File: src/rtl/round_sequencer.sv
// Reaction-game round controller. Owns the shared timer: arms it with the
// response window at the latched difficulty, waits for a hit or a timeout,
// records the outcome, then runs an easy-rate gap before the next round.
module round_sequencer #(
  parameter int          NUM_ROUNDS = 8,
  parameter logic [11:0] ROUND_MS   = 12'd1000,
  parameter logic [11:0] GAP_MS     = 12'd500
) (
  input  logic        clk,
  input  logic        reset,
  input  logic        start,
  input  logic [1:0]  difficulty_sel,
  input  logic        hit,
  input  logic [11:0] timer_value,
  input  logic        timer_end_reached,
  output logic        timer_reset,
  output logic        timer_enable,
  output logic [1:0]  timer_difficulty,
  output logic [11:0] timer_end_value,
  output logic        round_active,
  output logic [3:0]  round_num,
  output logic [7:0]  score,
  output logic [7:0]  misses,
  output logic [11:0] last_reaction,
  output logic        game_over
);

  typedef enum logic [2:0] {IDLE, ARM, RUN, GAP_ARM, GAP, DONE} state_t;

  localparam logic [3:0] LAST_ROUND = 4'(NUM_ROUNDS);

  state_t      state, state_nx;
  logic [1:0]  diff_q;
  logic        first_q;     // first cycle of RUN/GAP: timer end flag may be stale
  logic [3:0]  round_inc;
  logic        timeout;

  assign round_inc = round_num + 4'd1;
  assign timeout   = timer_end_reached && !first_q;

  // State register
  always_ff @(posedge clk) begin
    if (reset) state <= IDLE;
    else       state <= state_nx;
  end

  // Next-state and timer control decode
  always_comb begin
    state_nx         = state;
    timer_reset      = 1'b0;
    timer_enable     = 1'b0;
    timer_difficulty = 2'd0;
    timer_end_value  = 12'd0;
    case (state)
      IDLE: begin
        timer_reset = 1'b1;
        if (start) state_nx = ARM;
      end
      ARM: begin
        timer_reset      = 1'b1;
        timer_enable     = 1'b1;
        timer_end_value  = ROUND_MS;
        timer_difficulty = diff_q;
        state_nx         = RUN;
      end
      RUN: begin
        timer_enable     = 1'b1;
        timer_end_value  = ROUND_MS;
        timer_difficulty = diff_q;
        if (hit || timeout) state_nx = GAP_ARM;
      end
      GAP_ARM: begin
        timer_reset     = 1'b1;
        timer_enable    = 1'b1;
        timer_end_value = GAP_MS;
        state_nx        = (round_inc == LAST_ROUND) ? DONE : GAP;
      end
      GAP: begin
        timer_enable    = 1'b1;
        timer_end_value = GAP_MS;
        if (timeout) state_nx = ARM;
      end
      DONE: begin
        timer_reset = 1'b1;
        if (start) state_nx = ARM;
      end
      default: state_nx = IDLE;
    endcase
    // Reset overrides everything so the timer is held cleared immediately.
    if (reset) begin
      timer_reset      = 1'b1;
      timer_enable     = 1'b0;
      timer_difficulty = 2'd0;
      timer_end_value  = 12'd0;
    end
  end

  // Registered status, counters and latched difficulty
  always_ff @(posedge clk) begin
    if (reset) begin
      diff_q        <= 2'd0;
      first_q       <= 1'b0;
      round_active  <= 1'b0;
      game_over     <= 1'b0;
      round_num     <= 4'd0;
      score         <= 8'd0;
      misses        <= 8'd0;
      last_reaction <= 12'd0;
    end else begin
      first_q      <= (state == ARM) || (state == GAP_ARM);
      round_active <= (state_nx == RUN);
      game_over    <= (state_nx == DONE);
      case (state)
        IDLE, DONE: begin
          if (start) begin
            diff_q        <= (difficulty_sel == 2'd3) ? 2'd2 : difficulty_sel;
            round_num     <= 4'd0;
            score         <= 8'd0;
            misses        <= 8'd0;
            last_reaction <= 12'd0;
          end
        end
        RUN: begin
          // A hit in the same cycle as the end flag counts as a hit only.
          if (hit) begin
            if (score != 8'hFF) score <= score + 8'd1;
            last_reaction <= timer_value;
          end else if (timeout) begin
            if (misses != 8'hFF) misses <= misses + 8'd1;
          end
        end
        GAP_ARM: begin
          if (round_num != LAST_ROUND) round_num <= round_inc;
        end
        default: ;
      endcase
    end
  end

endmodule

File: config.mk
export PLATFORM = asap7
export DESIGN_NAME = round_sequencer
export DESIGN_NICKNAME = d
export VERILOG_FILES = /design/src/rtl/round_sequencer.sv
export SDC_FILE = /design/constraint.sdc
export NUM_CORES = 1
export LEC_CHECK = 0
export BUFFER_PORTS_ARGS = -buffer_cell BUFx2_ASAP7_75t_R
export CORE_ASPECT_RATIO = 0.9
export CORE_UTILIZATION = 57
export CORNER = BC
export DETAILED_ROUTE_END_ITERATION = 12
export PLACE_DENSITY = 0.95
export SLEW_MARGIN = 25
export SYNTH_ARGS = -nofsm -noshare
export SYNTH_HDL_FRONTEND = slang
export SYNTH_SLANG_ARGS = --single-unit
export TNS_END_PERCENT = 5
File: constraint.sdc
# times in ps, capacitances in fF
create_clock -name clk -period 550 [get_ports clk]
set_input_delay 110 -clock clk [delete_from_list [all_inputs] [get_ports clk]]
set_output_delay 110 -clock clk [all_outputs]
set_load 0.5 [all_outputs]
File: asap7_excerpts/config.mk
# From asap7/config.mk (excerpt)
# A value set with ?= is a default, which the design's own settings replace.
export DONT_USE_CELLS          = *x1p*_ASAP7* *xp*_ASAP7*
export DONT_USE_CELLS          += SDF* ICG*
export IO_PLACER_H             ?= M4
export IO_PLACER_V             ?= M5
export MIN_ROUTING_LAYER       ?= M2
export MIN_CLK_ROUTING_LAYER   ?= M4
export MAX_ROUTING_LAYER       ?= M7
File: asap7_excerpts/tech.lef
# From asap7/lef/asap7_tech_1x_201209.lef (excerpt)
LAYER M1
  TYPE ROUTING ;
  DIRECTION VERTICAL ;
  PITCH 0.036 ;
  WIDTH 0.018 ;
END M1
LAYER M2
  TYPE ROUTING ;
  DIRECTION HORIZONTAL ;
  WIDTH 0.018 ;
  PITCH 0.045 0.036 ;
END M2
LAYER M3
  TYPE ROUTING ;
  DIRECTION VERTICAL ;
  PITCH 0.036 ;
  WIDTH 0.018 ;
END M3
LAYER M4
  TYPE ROUTING ;
  DIRECTION HORIZONTAL ;
  PITCH 0.048 ;
  WIDTH 0.024 ;
END M4
LAYER M5
  TYPE ROUTING ;
  DIRECTION VERTICAL ;
  PITCH 0.048 ;
  WIDTH 0.024 ;
END M5
LAYER M6
  TYPE ROUTING ;
  DIRECTION HORIZONTAL ;
  PITCH 0.064 ;
  WIDTH 0.032 ;
END M6
LAYER M7
  TYPE ROUTING ;
  DIRECTION VERTICAL ;
  PITCH 0.064 ;
  WIDTH 0.032 ;
  TYPE ROUTING ;
  DIRECTION VERTICAL ;
END M7
# From asap7/lef/asap7sc7p5t_28_R_1x_220121a.lef (excerpt)
SITE asap7sc7p5t
  CLASS CORE ;
  SIZE 0.054 BY 0.270 ;
END asap7sc7p5t
File: asap7_excerpts/setRC.tcl
# From asap7/setRC.tcl (excerpt)
# kohm/um and fF/um, for estimates until the routed wires are extracted.
set_layer_rc -layer M2 -resistance 4.62311E-02 -capacitance 1.84542E-01
set_layer_rc -layer M3 -resistance 3.63251E-02 -capacitance 1.53955E-01
set_layer_rc -layer M4 -resistance 2.03083E-02 -capacitance 1.89434E-01
set_layer_rc -layer M5 -resistance 1.93005E-02 -capacitance 1.71593E-01
set_layer_rc -layer M6 -resistance 1.18619E-02 -capacitance 1.76146E-01
set_layer_rc -layer M7 -resistance 1.25311E-02 -capacitance 1.47030E-01
set_wire_rc -signal -resistance 3.23151E-02 -capacitance 1.73323E-01
set_wire_rc -clock -resistance 5.13971E-02 -capacitance 1.44549E-01
File: asap7_excerpts/cells.lib
/* An excerpt, not the whole library; the values are those that the flow read. It holds, for a
   selection of cell families, the type with the most total area after synthesis of run 1. It also
   covers part of the worst setup path after synthesis of run 1. Some of that path's arcs have their
   delay table, with only the index points near the path's slews and loads. Where several tables fit
   an arc's edges, the slowest sets its delay; tables that set no delay on this path are left out.
   All files have the units and conditions of the first. Everything else is left out. */
/* asap7/lib/NLDM/asap7sc7p5t_AO_RVT_FF_nldm_211120.lib.gz */
library (asap7sc7p5t_AO_RVT_FF_nldm_211120) {
  delay_model : table_lookup;
  capacitive_load_unit (1,ff);
  leakage_power_unit : "1pW";
  time_unit : "1ps";
  voltage_unit : "1V";
  nom_temperature : 0;
  nom_voltage : 0.77;
  operating_conditions (PVT_0P77V_0C) {
    process : 1;
    temperature : 0;
    voltage : 0.77;
  }
  cell (AO22x1_ASAP7_75t_R) {
    area : 0.13122;
    leakage_power () {
      value : 71.8776;
    }
    pin (Y) {
      direction : output;
      function : "(A1 * A2) + (B1 * B2)";
      max_capacitance : 46.08;
    }
    pin (A1) {
      direction : input;
      capacitance : 0.415121;
    }
    pin (A2) {
      direction : input;
      capacitance : 0.451093;
    }
    pin (B1) {
      direction : input;
      capacitance : 0.439486;
    }
    pin (B2) {
      direction : input;
      capacitance : 0.466129;
    }
  }
}
/* asap7/lib/NLDM/asap7sc7p5t_INVBUF_RVT_FF_nldm_220122.lib.gz */
library (asap7sc7p5t_INVBUF_RVT_FF_nldm_211120) {
  lu_table_template (delay_template_7x7_x1) {
    variable_1 : input_net_transition;
    variable_2 : total_output_net_capacitance;
  }
  cell (BUFx2_ASAP7_75t_R) {
    area : 0.0729;
    pin (Y) {
      direction : output;
      function : "A";
      max_capacitance : 92.16;
      timing () {
        related_pin : "A";
        timing_sense : positive_unate;
        timing_type : combinational;
        cell_rise (delay_template_7x7_x1) {
          index_1 ("10, 20");
          index_2 ("1.44, 2.88, 5.76, 11.52");
          values ( \
            "14.375, 16.6819, 20.7855, 28.5441", \
            "17.1077, 19.4002, 23.4934, 31.2509" \
          );
        }
      }
    }
    pin (A) {
      direction : input;
      capacitance : 0.577042;
    }
  }
  cell (INVx1_ASAP7_75t_R) {
    area : 0.04374;
    leakage_power () {
      value : 32.6162;
    }
    pin (Y) {
      direction : output;
      function : "!A";
      max_capacitance : 46.08;
      timing () {
        related_pin : "A";
        timing_sense : negative_unate;
        timing_type : combinational;
        cell_rise (delay_template_7x7_x1) {
          index_1 ("5, 10");
          index_2 ("1.44, 2.88, 5.76");
          values ( \
            "7.10554, 10.9386, 18.4988", \
            "8.77241, 12.5882, 20.1878" \
          );
        }
      }
    }
    pin (A) {
      direction : input;
      capacitance : 0.683716;
    }
  }
}
/* asap7/lib/NLDM/asap7sc7p5t_OA_RVT_FF_nldm_211120.lib.gz */
library (asap7sc7p5t_OA_RVT_FF_nldm_211120) {
  lu_table_template (delay_template_7x7_x1) {
    variable_1 : input_net_transition;
    variable_2 : total_output_net_capacitance;
  }
  cell (OA21x2_ASAP7_75t_R) {
    area : 0.10206;
    pin (Y) {
      direction : output;
      function : "(A1 * B) + (A2 * B)";
      max_capacitance : 92.16;
      timing () {
        related_pin : "B";
        timing_sense : positive_unate;
        timing_type : combinational;
        when : "(A1 * !A2)";
        cell_rise (delay_template_7x7_x1) {
          index_1 ("20, 40");
          index_2 ("1.44, 2.88, 5.76");
          values ( \
            "18.9316, 21.4773, 25.8598", \
            "21.713, 24.3251, 28.7729" \
          );
        }
      }
    }
    pin (A1) {
      direction : input;
      capacitance : 0.618357;
    }
    pin (A2) {
      direction : input;
      capacitance : 0.64849;
    }
    pin (B) {
      direction : input;
      capacitance : 0.636321;
    }
  }
}
/* asap7/lib/NLDM/asap7sc7p5t_SIMPLE_RVT_FF_nldm_211120.lib.gz */
library (asap7sc7p5t_SIMPLE_RVT_FF_nldm_250407) {
  lu_table_template (delay_template_7x7) {
    variable_1 : input_net_transition;
    variable_2 : total_output_net_capacitance;
  }
  cell (OR2x2_ASAP7_75t_R) {
    area : 0.08748;
    pin (Y) {
      direction : output;
      function : "(A) + (B)";
      max_capacitance : 92.16;
      timing () {
        related_pin : "B";
        timing_sense : positive_unate;
        timing_type : combinational;
        cell_rise (delay_template_7x7) {
          index_1 ("5, 10");
          index_2 ("1.44, 2.88");
          values ( \
            "13.5232, 15.8733", \
            "15.043, 17.3886" \
          );
        }
      }
    }
    pin (A) {
      direction : input;
      capacitance : 0.574119;
    }
    pin (B) {
      direction : input;
      capacitance : 0.572042;
    }
  }
}
/* asap7/lib/NLDM/asap7sc7p5t_SEQ_RVT_FF_nldm_220123.lib */
library (asap7sc7p5t_SEQ_RVT_FF_nldm_220123) {
  cell (DFFHQNx1_ASAP7_75t_R) {
    area : 0.2916;
    leakage_power () {
      value : 150.698;
    }
    pin (QN) {
      direction : output;
      function : "IQN";
      max_capacitance : 46.08;
    }
    pin (CLK) {
      direction : input;
      capacitance : 0.52201;
    }
    pin (D) {
      direction : input;
      capacitance : 0.62135;
    }
    ff (IQN,IQNN) {
      clocked_on : "CLK";
      next_state : "!D";
    }
  }
}
# --- The excerpt's cells in the synthesized netlist of run 1 ---
synth_cells_by_type:
  columns: ["cell_type", "n", "total_area_um2"]
  rows:
  - ["DFFHQNx1", 40, 11.664]
  - ["INVx1", 44, 1.925]
  - ["AO22x1", 12, 1.575]
  - ["BUFx2", 15, 1.094]
  - ["OA21x2", 9, 0.919]
  - ["OR2x2", 3, 0.262]
  - ["other types (30)", 127, 13.239]
  - ["all cells", 250, 30.676]

# --- Slew, load and delay along the worst setup path after synthesis of run 1 ---
# OpenSTA, ideal clock, no wires.
synth_path_start:
  kind: "input-to-output"
  input_arrival_ps: 110.0
synth_path_arcs:
  columns: ["cell_type", "arc", "edges", "in_slew_ps", "fanout", "load_cap_fF", "cell_delay_ps", "out_arrival_ps"]
  rows:
  - ["INVx1", "A->Y", "fall->rise", 0.0, 3, 1.63, 5.9, 115.9]
  - ["BUFx2", "A->Y", "rise->rise", 10.5, 10, 6.30, 21.7, 137.6]
  - ["OA21x2", "B->Y", "rise->rise", 21.6, 3, 1.65, 19.5, 157.1]
  - ["OR2x2", "B->Y", "rise->rise", 9.6, 5, 2.81, 17.1, 174.3]
  - ["BUFx2", "A->Y", "rise->rise", 11.9, 1, 0.50, 13.4, 187.7]
synth_path_end:
  arrival_time_ps: 187.7
  required_time_ps: 440.0
  slack_ps: 252.3

==> metrics, run 1 <==
total grt overflow=0; Setup Skew=approximately 3.4 ps; top-count cell post-synth=INVx1; Post-Route WL=581 µm; M3 GRT Util=15.8%; FMAX=2670 MHz; Cells after Synth=250; share of post-route cells with drive strength above 1=38.5%; first-pass GRT wire length=roughly 950 µm; sequential cell area fraction in the yosys report=between 30% and 40%; core box area=between 50 and 60 µm²; critical path cell sequence=BUFx2, INVx1, OA21x2, OR2x2, BUFx2; element type at the critical path end=primary output; Initial Util=59.3%; GR Util All Layers=8.34%; CTS root buffer=BUFx2; Die Area=87.2 µm²; DP HPWL=443 µm; synth top area cells=DFFHQNx1, INVx1, AO22x1; XOR/XNOR Fraction of Synth Area=1.05%; M4 Resource Use GR=3.39%; CTS tree=done; nets@finish=around 320; maximum VDD drop=2000 µV; Routed Antenna Nets=0; Syn Area/Cell=0.123 µm²; DR WL M3=around 270 µm; Clock Tree Buf Depth=2; Worst Tran Pin Value=106 ps; Placer Congestion=roughly 0.5; HP Class=flop to flop; Syn. warnings=1; post-synthesis simple-gate area fraction=between 20% and 30%; routed vias/inst=6.40; n_diodes=0; Reg2Reg Depth=5; area share of the largest cell type after synthesis=38.0%; Initial DRC Count=43; cts hold-fix bufs=0; largest family of logic cells by synthesized area=simple AND/OR/NAND/NOR gates; CP delay by family, top=buffers and inverters; Rel. slew slack=66.9%; Clk Latency, worst-skew pair=39 ps; Die W=9.73 µm; DR WL/cell=1.64 µm; Cells on Worst Hold Path=1; Netlist cell types=36; synth cell count leaders=INVx1, DFFHQNx1, OR3x1; Post-Syn Area=30.7 µm²; Pleak=~22 nW; synth-to-layout area growth=17.2%; max-slew violation count=0; Synth area leader=DFFHQNx1; total of max-cap violations=0; busiest grt layer=M2; endpoints failing hold=0; Async S/R FF share, synth=0%; max incr delay on CP=between 50 and 60 ps; Clock Sinks=40; WL M4=51 µm; number of global-route vias before repair=2129; RSZ-0062 raised after global routing=false; CP required=440 ps; FP Rows=25; pwr dens=7720 mW/mm²; vias post-DR=2267; io pins=69; compound-cell area share of the yosys netlist=22.4%; Adder-Cell Fraction of Synth Area=less than 1%; largest net degree at the start of global routing=22; Main synth FF type=DFFHQNx1; startpoint types=primary input; status=finished clean; Crit path arrival time=264 ps; DRC errors left=0; slowest library cell on the worst path=INVx1; buffer count from post-CTS setup fixing=0; final setup violating endpoints=0; crit share post-route=between 60% and 70%; clock slew at reported path FFs=27 ps; fin crit period=between 300 and 400 ps; CTS resizes=0; TritonCTS buffer count=5; H-tree depth=2; Critical Setup Path Class=primary input to primary output; worst-path fanout max=21; Synth Register Bits=40; Final TNS setup=0 ps; GR Layer Usage M2=18.3%; Die Y-Extent=8.96 µm; Worst path depth=5; total power=278 µW; Port Buffers=64; CP dominant cell by count=BUFx2; first-pass iteration count of the detailed router=3; Buf/Inv on CP=3; M2 wire length=231 µm
report_power, final:
group	switching (mW)	leakage [nW]	internal (mW)	total, mW
clock	0.0362	0.761	0.0412	0.0774
sequential	0.00776	6.58	0.118	0.126
combinational	0.0396	14.7	0.0346	0.0742
total	0.0836	22.0	0.194	0.278
path summary, 6_finish.rpt:
kind                                              from                      to  slack (ps)
worst max-delay path                             reset      timer_end_value[7]         176
worst min-delay path            misses[3]$_SDFFE_PP0P_  misses[3]$_SDFFE_PP0P_          38
worst max register to register     state[1]$_SDFF_PP0_   score[5]$_SDFFE_PP0P_         318
worst min register to register  misses[3]$_SDFFE_PP0P_  misses[3]$_SDFFE_PP0P_          38
routing by layer:
layer	up-vias	part of all wire, %
M3	145	46
M7	-	0
M2	1155	40
M5	0	5.3
M6	0	0
M4	42	8.8
M1	925	-
layout by cell type (no fill, tap or decap), drive strengths merged:
cell type	instances
OA22	1
OAI22	3
AND2	16
DFFHQN	40
BUF	72
OR2	3
AOI21	8
INV	45
XNOR2	2
AND3	8
AOI211	2
AO21	8
OA211	2
AOI221	1
OAI21	10
OR3	20
AOI22	1
MAJ	1
NOR2	13
OR5	1
NAND2	7
OR4	9
TIELO	4
AND4	5
AO22	12
NOR3	1
OA21	9
sequential cells by signal, summed over array words and instances, names as in the netlist:
register       count
round_num          4
misses             8
round_active       1
diff_q             2
state              3
first_q            1
score              8
last_reaction     12
game_over          1
stage by stage:
step / hold WS (ps) / instance area, µm² / std cells / util [%] / setup slack, ps
after floorplan: 36.1 / 30.8 / 253 / - / 252
after global placement: 37.5 / 35.0 / 346 / 67.6 / 180
after detailed placement: 37.8 / 35.0 / 346 / 67.6 / 177
after CTS: 38.6 / 35.9 / 354 / 69.4 / 177
after global routing: 39.0 / 35.9 / 354 / 69.4 / 170
final: 38.2 / 35.9 / 354 / 69.4 / 176
logic make-up after synthesis:
logic type,Yosys count
compound gates,57
fa+ha+maj,1
xor+xnor,2
flops,40
simple gates,83
other cells,1
buf+inv,66
cell type report:
cell class	instances	area, µm²
Fill cell	251	15.8
Multi-Input combinational cell	143	15.0
Sequential cell	40	11.7
Timing Repair Buffer	64	4.67
Inverter	45	1.98
Tap cell	50	1.46
Clock buffer	8	0.948
Tie cell	4	0.175
No activity file was read; power rests on OpenSTA's default activity.
==> run 2, diff against run 1 <==
--- a/config.mk
+++ b/config.mk
@@ -5,12 +5,13 @@
 export SDC_FILE = /design/constraint.sdc
 export NUM_CORES = 1
 export LEC_CHECK = 0
+export ABC_AREA = 1
 export BUFFER_PORTS_ARGS = -buffer_cell BUFx2_ASAP7_75t_R
 export CORE_ASPECT_RATIO = 0.9
-export CORE_UTILIZATION = 57
+export CORE_UTILIZATION = 49
 export CORNER = BC
 export DETAILED_ROUTE_END_ITERATION = 12
-export PLACE_DENSITY = 0.95
+export PLACE_DENSITY = 0.89
 export SLEW_MARGIN = 25
 export SYNTH_ARGS = -nofsm -noshare
 export SYNTH_HDL_FRONTEND = slang
==> constraint.sdc (replaced) <==
# times in ps, capacitances in fF
create_clock -name clk -period 330 [get_ports clk]
set_input_delay 66 -clock clk [delete_from_list [all_inputs] [get_ports clk]]
set_output_delay 66 -clock clk [all_outputs]
set_load 0.5 [all_outputs]
==> metrics, run 2 <==
status=finished clean; vias post-DR=2424; GR Util All Layers=7.31%; Post-Route WL=623 µm; Post-Syn Area=approximately 35 µm²; largest net degree at the start of global routing=25; Cells after Synth=294; worst setup path end=timer_end_value[5]; total grt overflow=0; top-count cell post-synth=INVx1; synth-to-layout area growth=17.9%; routed vias/inst=5.90; Routed Antenna Nets=0; number of global-route vias before repair=approximately 2400; Clock Tree Buf Depth=2; Clock Sinks=40; Syn Area/Cell=0.118 µm²; FMAX=between 3000 and 4000 MHz; Syn. warnings=1; Largest register FFs=12; reg2reg setup slack=79 ps; Top reg by flops=last_reaction; H-tree depth=2; Final TNS setup=0 ps; Synth Register Bits=40; Finished Layout Cells=just over 400; buffer count from post-CTS setup fixing=0; final setup violating endpoints=0; n_diodes=0; first-pass iteration count of the detailed router=3; max incr delay on CP=roughly 65 ps; CP required=264 ps; Synth area leader=DFFHQNx1; Die W=between 10 and 15 µm; Rel. slew slack=75.2%; largest registers=last_reaction (12), misses (8), score (8); fin crit period=311 ps; TritonCTS buffer count=5; DRC errors left=0; Worst R2R Start=state[2]$_SDFF_PP0_; critical path cell sequence=NAND2x2, NOR2x2, AO21x1, AND2x2, INVx1, NAND2x1, BUFx2; cts hold-fix bufs=0; cell area after layout=40.7 µm²; startpoint types=flop; placed inst area=between 30 and 40 µm²; Worst path depth=7; post-synthesis simple-gate area fraction=between 30% and 40%; Setup Skew=3.43 ps; RSZ-0062 raised after global routing=false; nets@finish=371; Clk Latency, worst-skew pair=roughly 40 ps; Die Area=roughly 110 µm²; slowest library cell on the worst path=DFFHQNx1; Netlist cell types=28; Main synth FF type=DFFHQNx1; worst-path fanout max=8; total of max-cap violations=0; compound-cell area share of the yosys netlist=20.0%; largest family of logic cells by synthesized area=simple AND/OR/NAND/NOR gates; clock slew at reported path FFs=31 ps; Adder-Cell Fraction of Synth Area=0%; FP Rows=29; CTS resizes=0; io pins=69; Worst Tran Pin Value=79.2 ps; most common cell after layout, fill and taps aside=BUFx2; Pleak=25.2 nW; dpl cells=403; Async S/R FF share, synth=0%; max-slew violation count=0; first-pass GRT wire length=1050 µm; Buf/Inv on CP=2; core box area=68.9 µm²; synth top area cells=DFFHQNx1, NAND2x1, NOR2x1; Initial Util=50.1%; Reg2Reg Depth=7; synth cell count leaders=INVx1, DFFHQNx1, NAND2x1; Crit path arrival time=around 240 ps; pwr dens=12800 mW/mm²; HP Class=flop to flop; most frequent cells in the layout=BUFx2, INVx1, NAND2x1, DFFHQNx1, NOR2x1; Critical Path Source=state[2]$_SDFF_PP0_; Die Y-Extent=about 10 µm; crit share post-route=a little over nine tenths; FF-to-FF End=score[0]$_SDFFE_PP0P_; area share of the largest cell type after synthesis=33.8%; element type at the critical path end=primary output; Fillers=380; CTS tree=done; Critical Setup Path Class=flop to primary output; share of post-route cells with drive strength above 1=a little over a third; DP HPWL=495 µm; Port Buffers=64; CTS root buffer=BUFx2; DR WL/cell=1.52 µm; CP delay by family, top=simple AND/OR/NAND/NOR gates; Initial DRC Count=34; maximum VDD drop=3670 µV; XOR/XNOR Fraction of Synth Area=between 1.5 and 2%; sequential cell area fraction in the yosys report=33.8%; endpoints failing hold=0; HP Start=diff_q[0]$_SDFFE_PP0P_; Placer Congestion=approximately 0.52
## run 2: cell types whose count changed after synthesis, sizes merged, moves of 5 or more
| cell | delta |
|---|---|
| NOR2 | +20 |
| AOI21 | +13 |
| AND2 | +7 |
| OR4 | -5 |
| NAND2 | +36 |
| AND4 | -5 |
| INV | +7 |
| OR3 | -19 |
## run 2: logic make-up (layout without fill, tap and decap cells)
| logic type | Yosys count | after routing |
|---|---|---|
| other | 1 | 4 |
| flip-flops | 40 | 40 |
| AO/OA/AOI/OAI | 61 | 61 |
| AND/OR/NAND/NOR | 119 | 119 |
| buffers and inverters | 69 | 125 |
| XOR/XNOR | 4 | 4 |
## run 2: how the worst min path moves through the flow
stage | endpoint | cells after the start
global placement | diff_q[0]$_SDFFE_PP0P_ | 1
CTS | diff_q[0]$_SDFFE_PP0P_ | 3
detailed placement | diff_q[0]$_SDFFE_PP0P_ | 1
global route | diff_q[0]$_SDFFE_PP0P_ | 3
floorplan | diff_q[0]$_SDFFE_PP0P_ | 1
finish | diff_q[0]$_SDFFE_PP0P_ | 1
## run 2: cell type report
cell class / count / area [µm²] / area share, %
clock buffers: 6 / 0.802 / 1.97
clock inverters: 2 / 0.190 / 0.465
inverters: 52 / 2.39 / 5.87
multi-input cells: 184 / 19.1 / 46.8
flip-flops and latches: 40 / 11.7 / 28.6
well taps: 58 / 1.69 / 4.15
tie cells: 4 / 0.175 / 0.429
repair buffers: 65 / 4.75 / 11.7
## run 2: power breakdown
group / internal, mW / switching (mW)
Sequential: 0.205 / 0.0151
Combinational: 0.0638 / 0.100
Clock: 0.0660 / 0.0711
Total: 0.335 / 0.187
## run 2: stage by stage
| step | total power, mW | utilization [%] | hold WS, ps | setup WS (ps) |
|---|---|---|---|---|
| after floorplan | 0.363 | - | 35.2 | 86.3 |
| after global placement | 0.390 | 57.7 | 36.6 | 72.9 |
| after detailed placement | 0.393 | 57.7 | 36.7 | 67.6 |
| after CTS | 0.524 | 59.1 | 37.2 | 18.1 |
| after global routing | 0.538 | 59.1 | 36.9 | 9.95 |
| final | 0.522 | 59.1 | 37.6 | 19.4 |
## run 2: per-layer routing
metal	vias to the layer above	track usage (%)	routed length, µm
M1	1019	-	-
M4	34	3.13	57
M7	-	0	0
M6	0	0	0
M5	0	2.07	24
M3	131	14.1	278
M2	1240	16.3	261
==> run 3, diff against run 2 <==
--- a/config.mk
+++ b/config.mk
@@ -8,6 +8,7 @@
 export ABC_AREA = 1
 export BUFFER_PORTS_ARGS = -buffer_cell BUFx2_ASAP7_75t_R
 export CORE_ASPECT_RATIO = 0.9
+export CORE_MARGIN = 0.75
 export CORE_UTILIZATION = 49
 export CORNER = BC
 export DETAILED_ROUTE_END_ITERATION = 12
==> metrics, run 3 (same netlist as run 2, synthesis figures left out) <==
FP Rows=29; maximum VDD drop=slightly below 5000 µV; HP Start=diff_q[0]$_SDFFE_PP0P_; Final TNS setup=0 ps; pwr dens=12800 mW/mm²; n_diodes=0; H-tree depth=2; Reg power frac=42.3%; TritonCTS buffer count=5; endpoints failing hold=0; DP HPWL=490 µm; reg2reg setup slack=77 ps; synth-to-layout area growth=18.1%; CTS root buffer=BUFx2; max-slew violation count=0; RSZ-0062 raised after global routing=false; Clock Sinks=40; most common cell after layout, fill and taps aside=BUFx2; vias post-DR=~2400; placed inst area=approximately 40 µm²; FMAX=3200 MHz; CTS resizes=0; Die Y-Extent=9.47 µm; core box area=68.9 µm²; Clock Tree Buf Depth=2; buffer count from post-CTS setup fixing=0; startpoint types=flop; Reg2Reg Depth=7; internal power=335 µW; total of max-cap violations=0; cts hold-fix bufs=0; Clock power frac=26.1%; DR WL/cell=1.50 µm; Pleak=between 20 and 30 nW; FF-to-FF End=score[1]$_SDFFE_PP0P_; Finished Layout Cells=a little over 400; FF+latch area=11.7 µm²; Post-Route WL=between 600 and 700 µm; CP required=264 ps; routed vias/inst=5.94; io pins=69; Die Area=98.0 µm²; CTS tree=done; element type at the critical path end=primary output; Worst R2R Start=state[2]$_SDFF_PP0_; Top reg by flops=last_reaction; Crit path arrival time=246 ps; WHS Endpoint=diff_q[0]$_SDFFE_PP0P_; Placer Congestion=0.535; Post-Place Setup Slack=67.7 ps; Multi-input gate area=19.1 µm²; Rel. slew slack=roughly three quarters; fin crit period=312 ps; number of global-route vias before repair=2394; largest registers=last_reaction (12), misses (8), score (8); Die W=10.4 µm; Setup Skew=~4.1 ps; Comb power frac=31.6%; Fillers=354; dpl cells=404; most frequent cells in the layout=BUFx2, INVx1, NAND2x1, DFFHQNx1, NOR2x1; DRC errors left=0; post-layout util=59.2%; status=finished clean; Routed Antenna Nets=0; total grt overflow=0; nets@finish=372; Initial DRC Count=15; final setup violating endpoints=0; Largest register FFs=12; GR Util All Layers=7.93%; Clk Latency, worst-skew pair=41 ps; Worst Tran Pin Value=79.6 ps; Critical Setup Path Class=flop to primary output; clock slew at reported path FFs=32 ps; Port Buffers=64; HP Class=flop to flop; first-pass iteration count of the detailed router=3; NetSw=187 µW; Cells on Worst Hold Path=1; first-pass GRT wire length=1020 µm; worst-path fanout max=8; final setup margin=17.7 ps; Initial Util=about half; largest net degree at the start of global routing=25; crit share post-route=a little over nine tenths; share of post-route cells with drive strength above 1=36.2%; sw frac=between 30% and 40%; cell area after layout=approximately 40 µm²
## run 3: area by class of cell
cell class	instances	area share, %
Timing Repair Buffer	66	11.9
Inverter	52	5.86
Clock inverter	2	0.464
Tap cell	58	4.14
Multi-Input combinational cell	184	46.7
Sequential cell	40	28.6
Clock buffer	6	1.96
Tie cell	4	0.429
## run 3: routing by layer
layer | share of wire, % | up-vias | global-route usage, % | wire length (µm)
M5 | 3.9 | 0 | 2.29 | 24
M3 | 47 | 125 | 15.9 | 289
M2 | 40 | 1264 | 17.1 | 245
M7 | 0 | - | 0 | 0
M4 | 9.3 | 37 | 3.06 | 57
M6 | 0 | 0 | 0 | 0
M1 | - | 1021 | - | -
## run 3: power groups by stage
stage                     clock network, mW  registers (mW)  logic, mW
after floorplan                           0           0.226      0.137
after global routing                  0.143           0.222      0.174
after detailed placement                  0           0.228      0.166
final                                 0.136           0.221      0.165
after CTS                             0.138           0.221      0.166
after global placement                    0           0.227      0.163
## run 3: how the worst max path moves through the flow
stage / startpoint / end / slack (ps) / depth (start not counted)
2_1_floorplan: reset / timer_end_value[5] / 86 / 6
5_1_grt: state[2]$_SDFF_PP0_ / timer_end_value[6] / 5 / 7
3_3_place_gp: state[2]$_SDFF_PP0_ / timer_enable / 73 / 7
6_report: state[2]$_SDFF_PP0_ / timer_end_value[6] / 18 / 7
3_5_place_dp: state[2]$_SDFF_PP0_ / timer_end_value[6] / 68 / 7
4_1_cts: state[2]$_SDFF_PP0_ / timer_end_value[6] / 18 / 7
## run 3: through the flow
stage / power [mW] / hold slack, ps
after floorplan: 0.363 / 35.2
after global placement: 0.390 / 36.4
after detailed placement: 0.394 / 36.3
after CTS: 0.525 / 37.2
after global routing: 0.539 / 38.2
final: 0.522 / 37.1
## run 3: critical path, stage by stage (launching register included)
cell      delay [ps]
DFFHQNx1          65
NAND2x2           26
NOR2x2            19
AO21x1            24
AND2x2            20
INVx1             16
NAND2x1           16
BUFx2             17
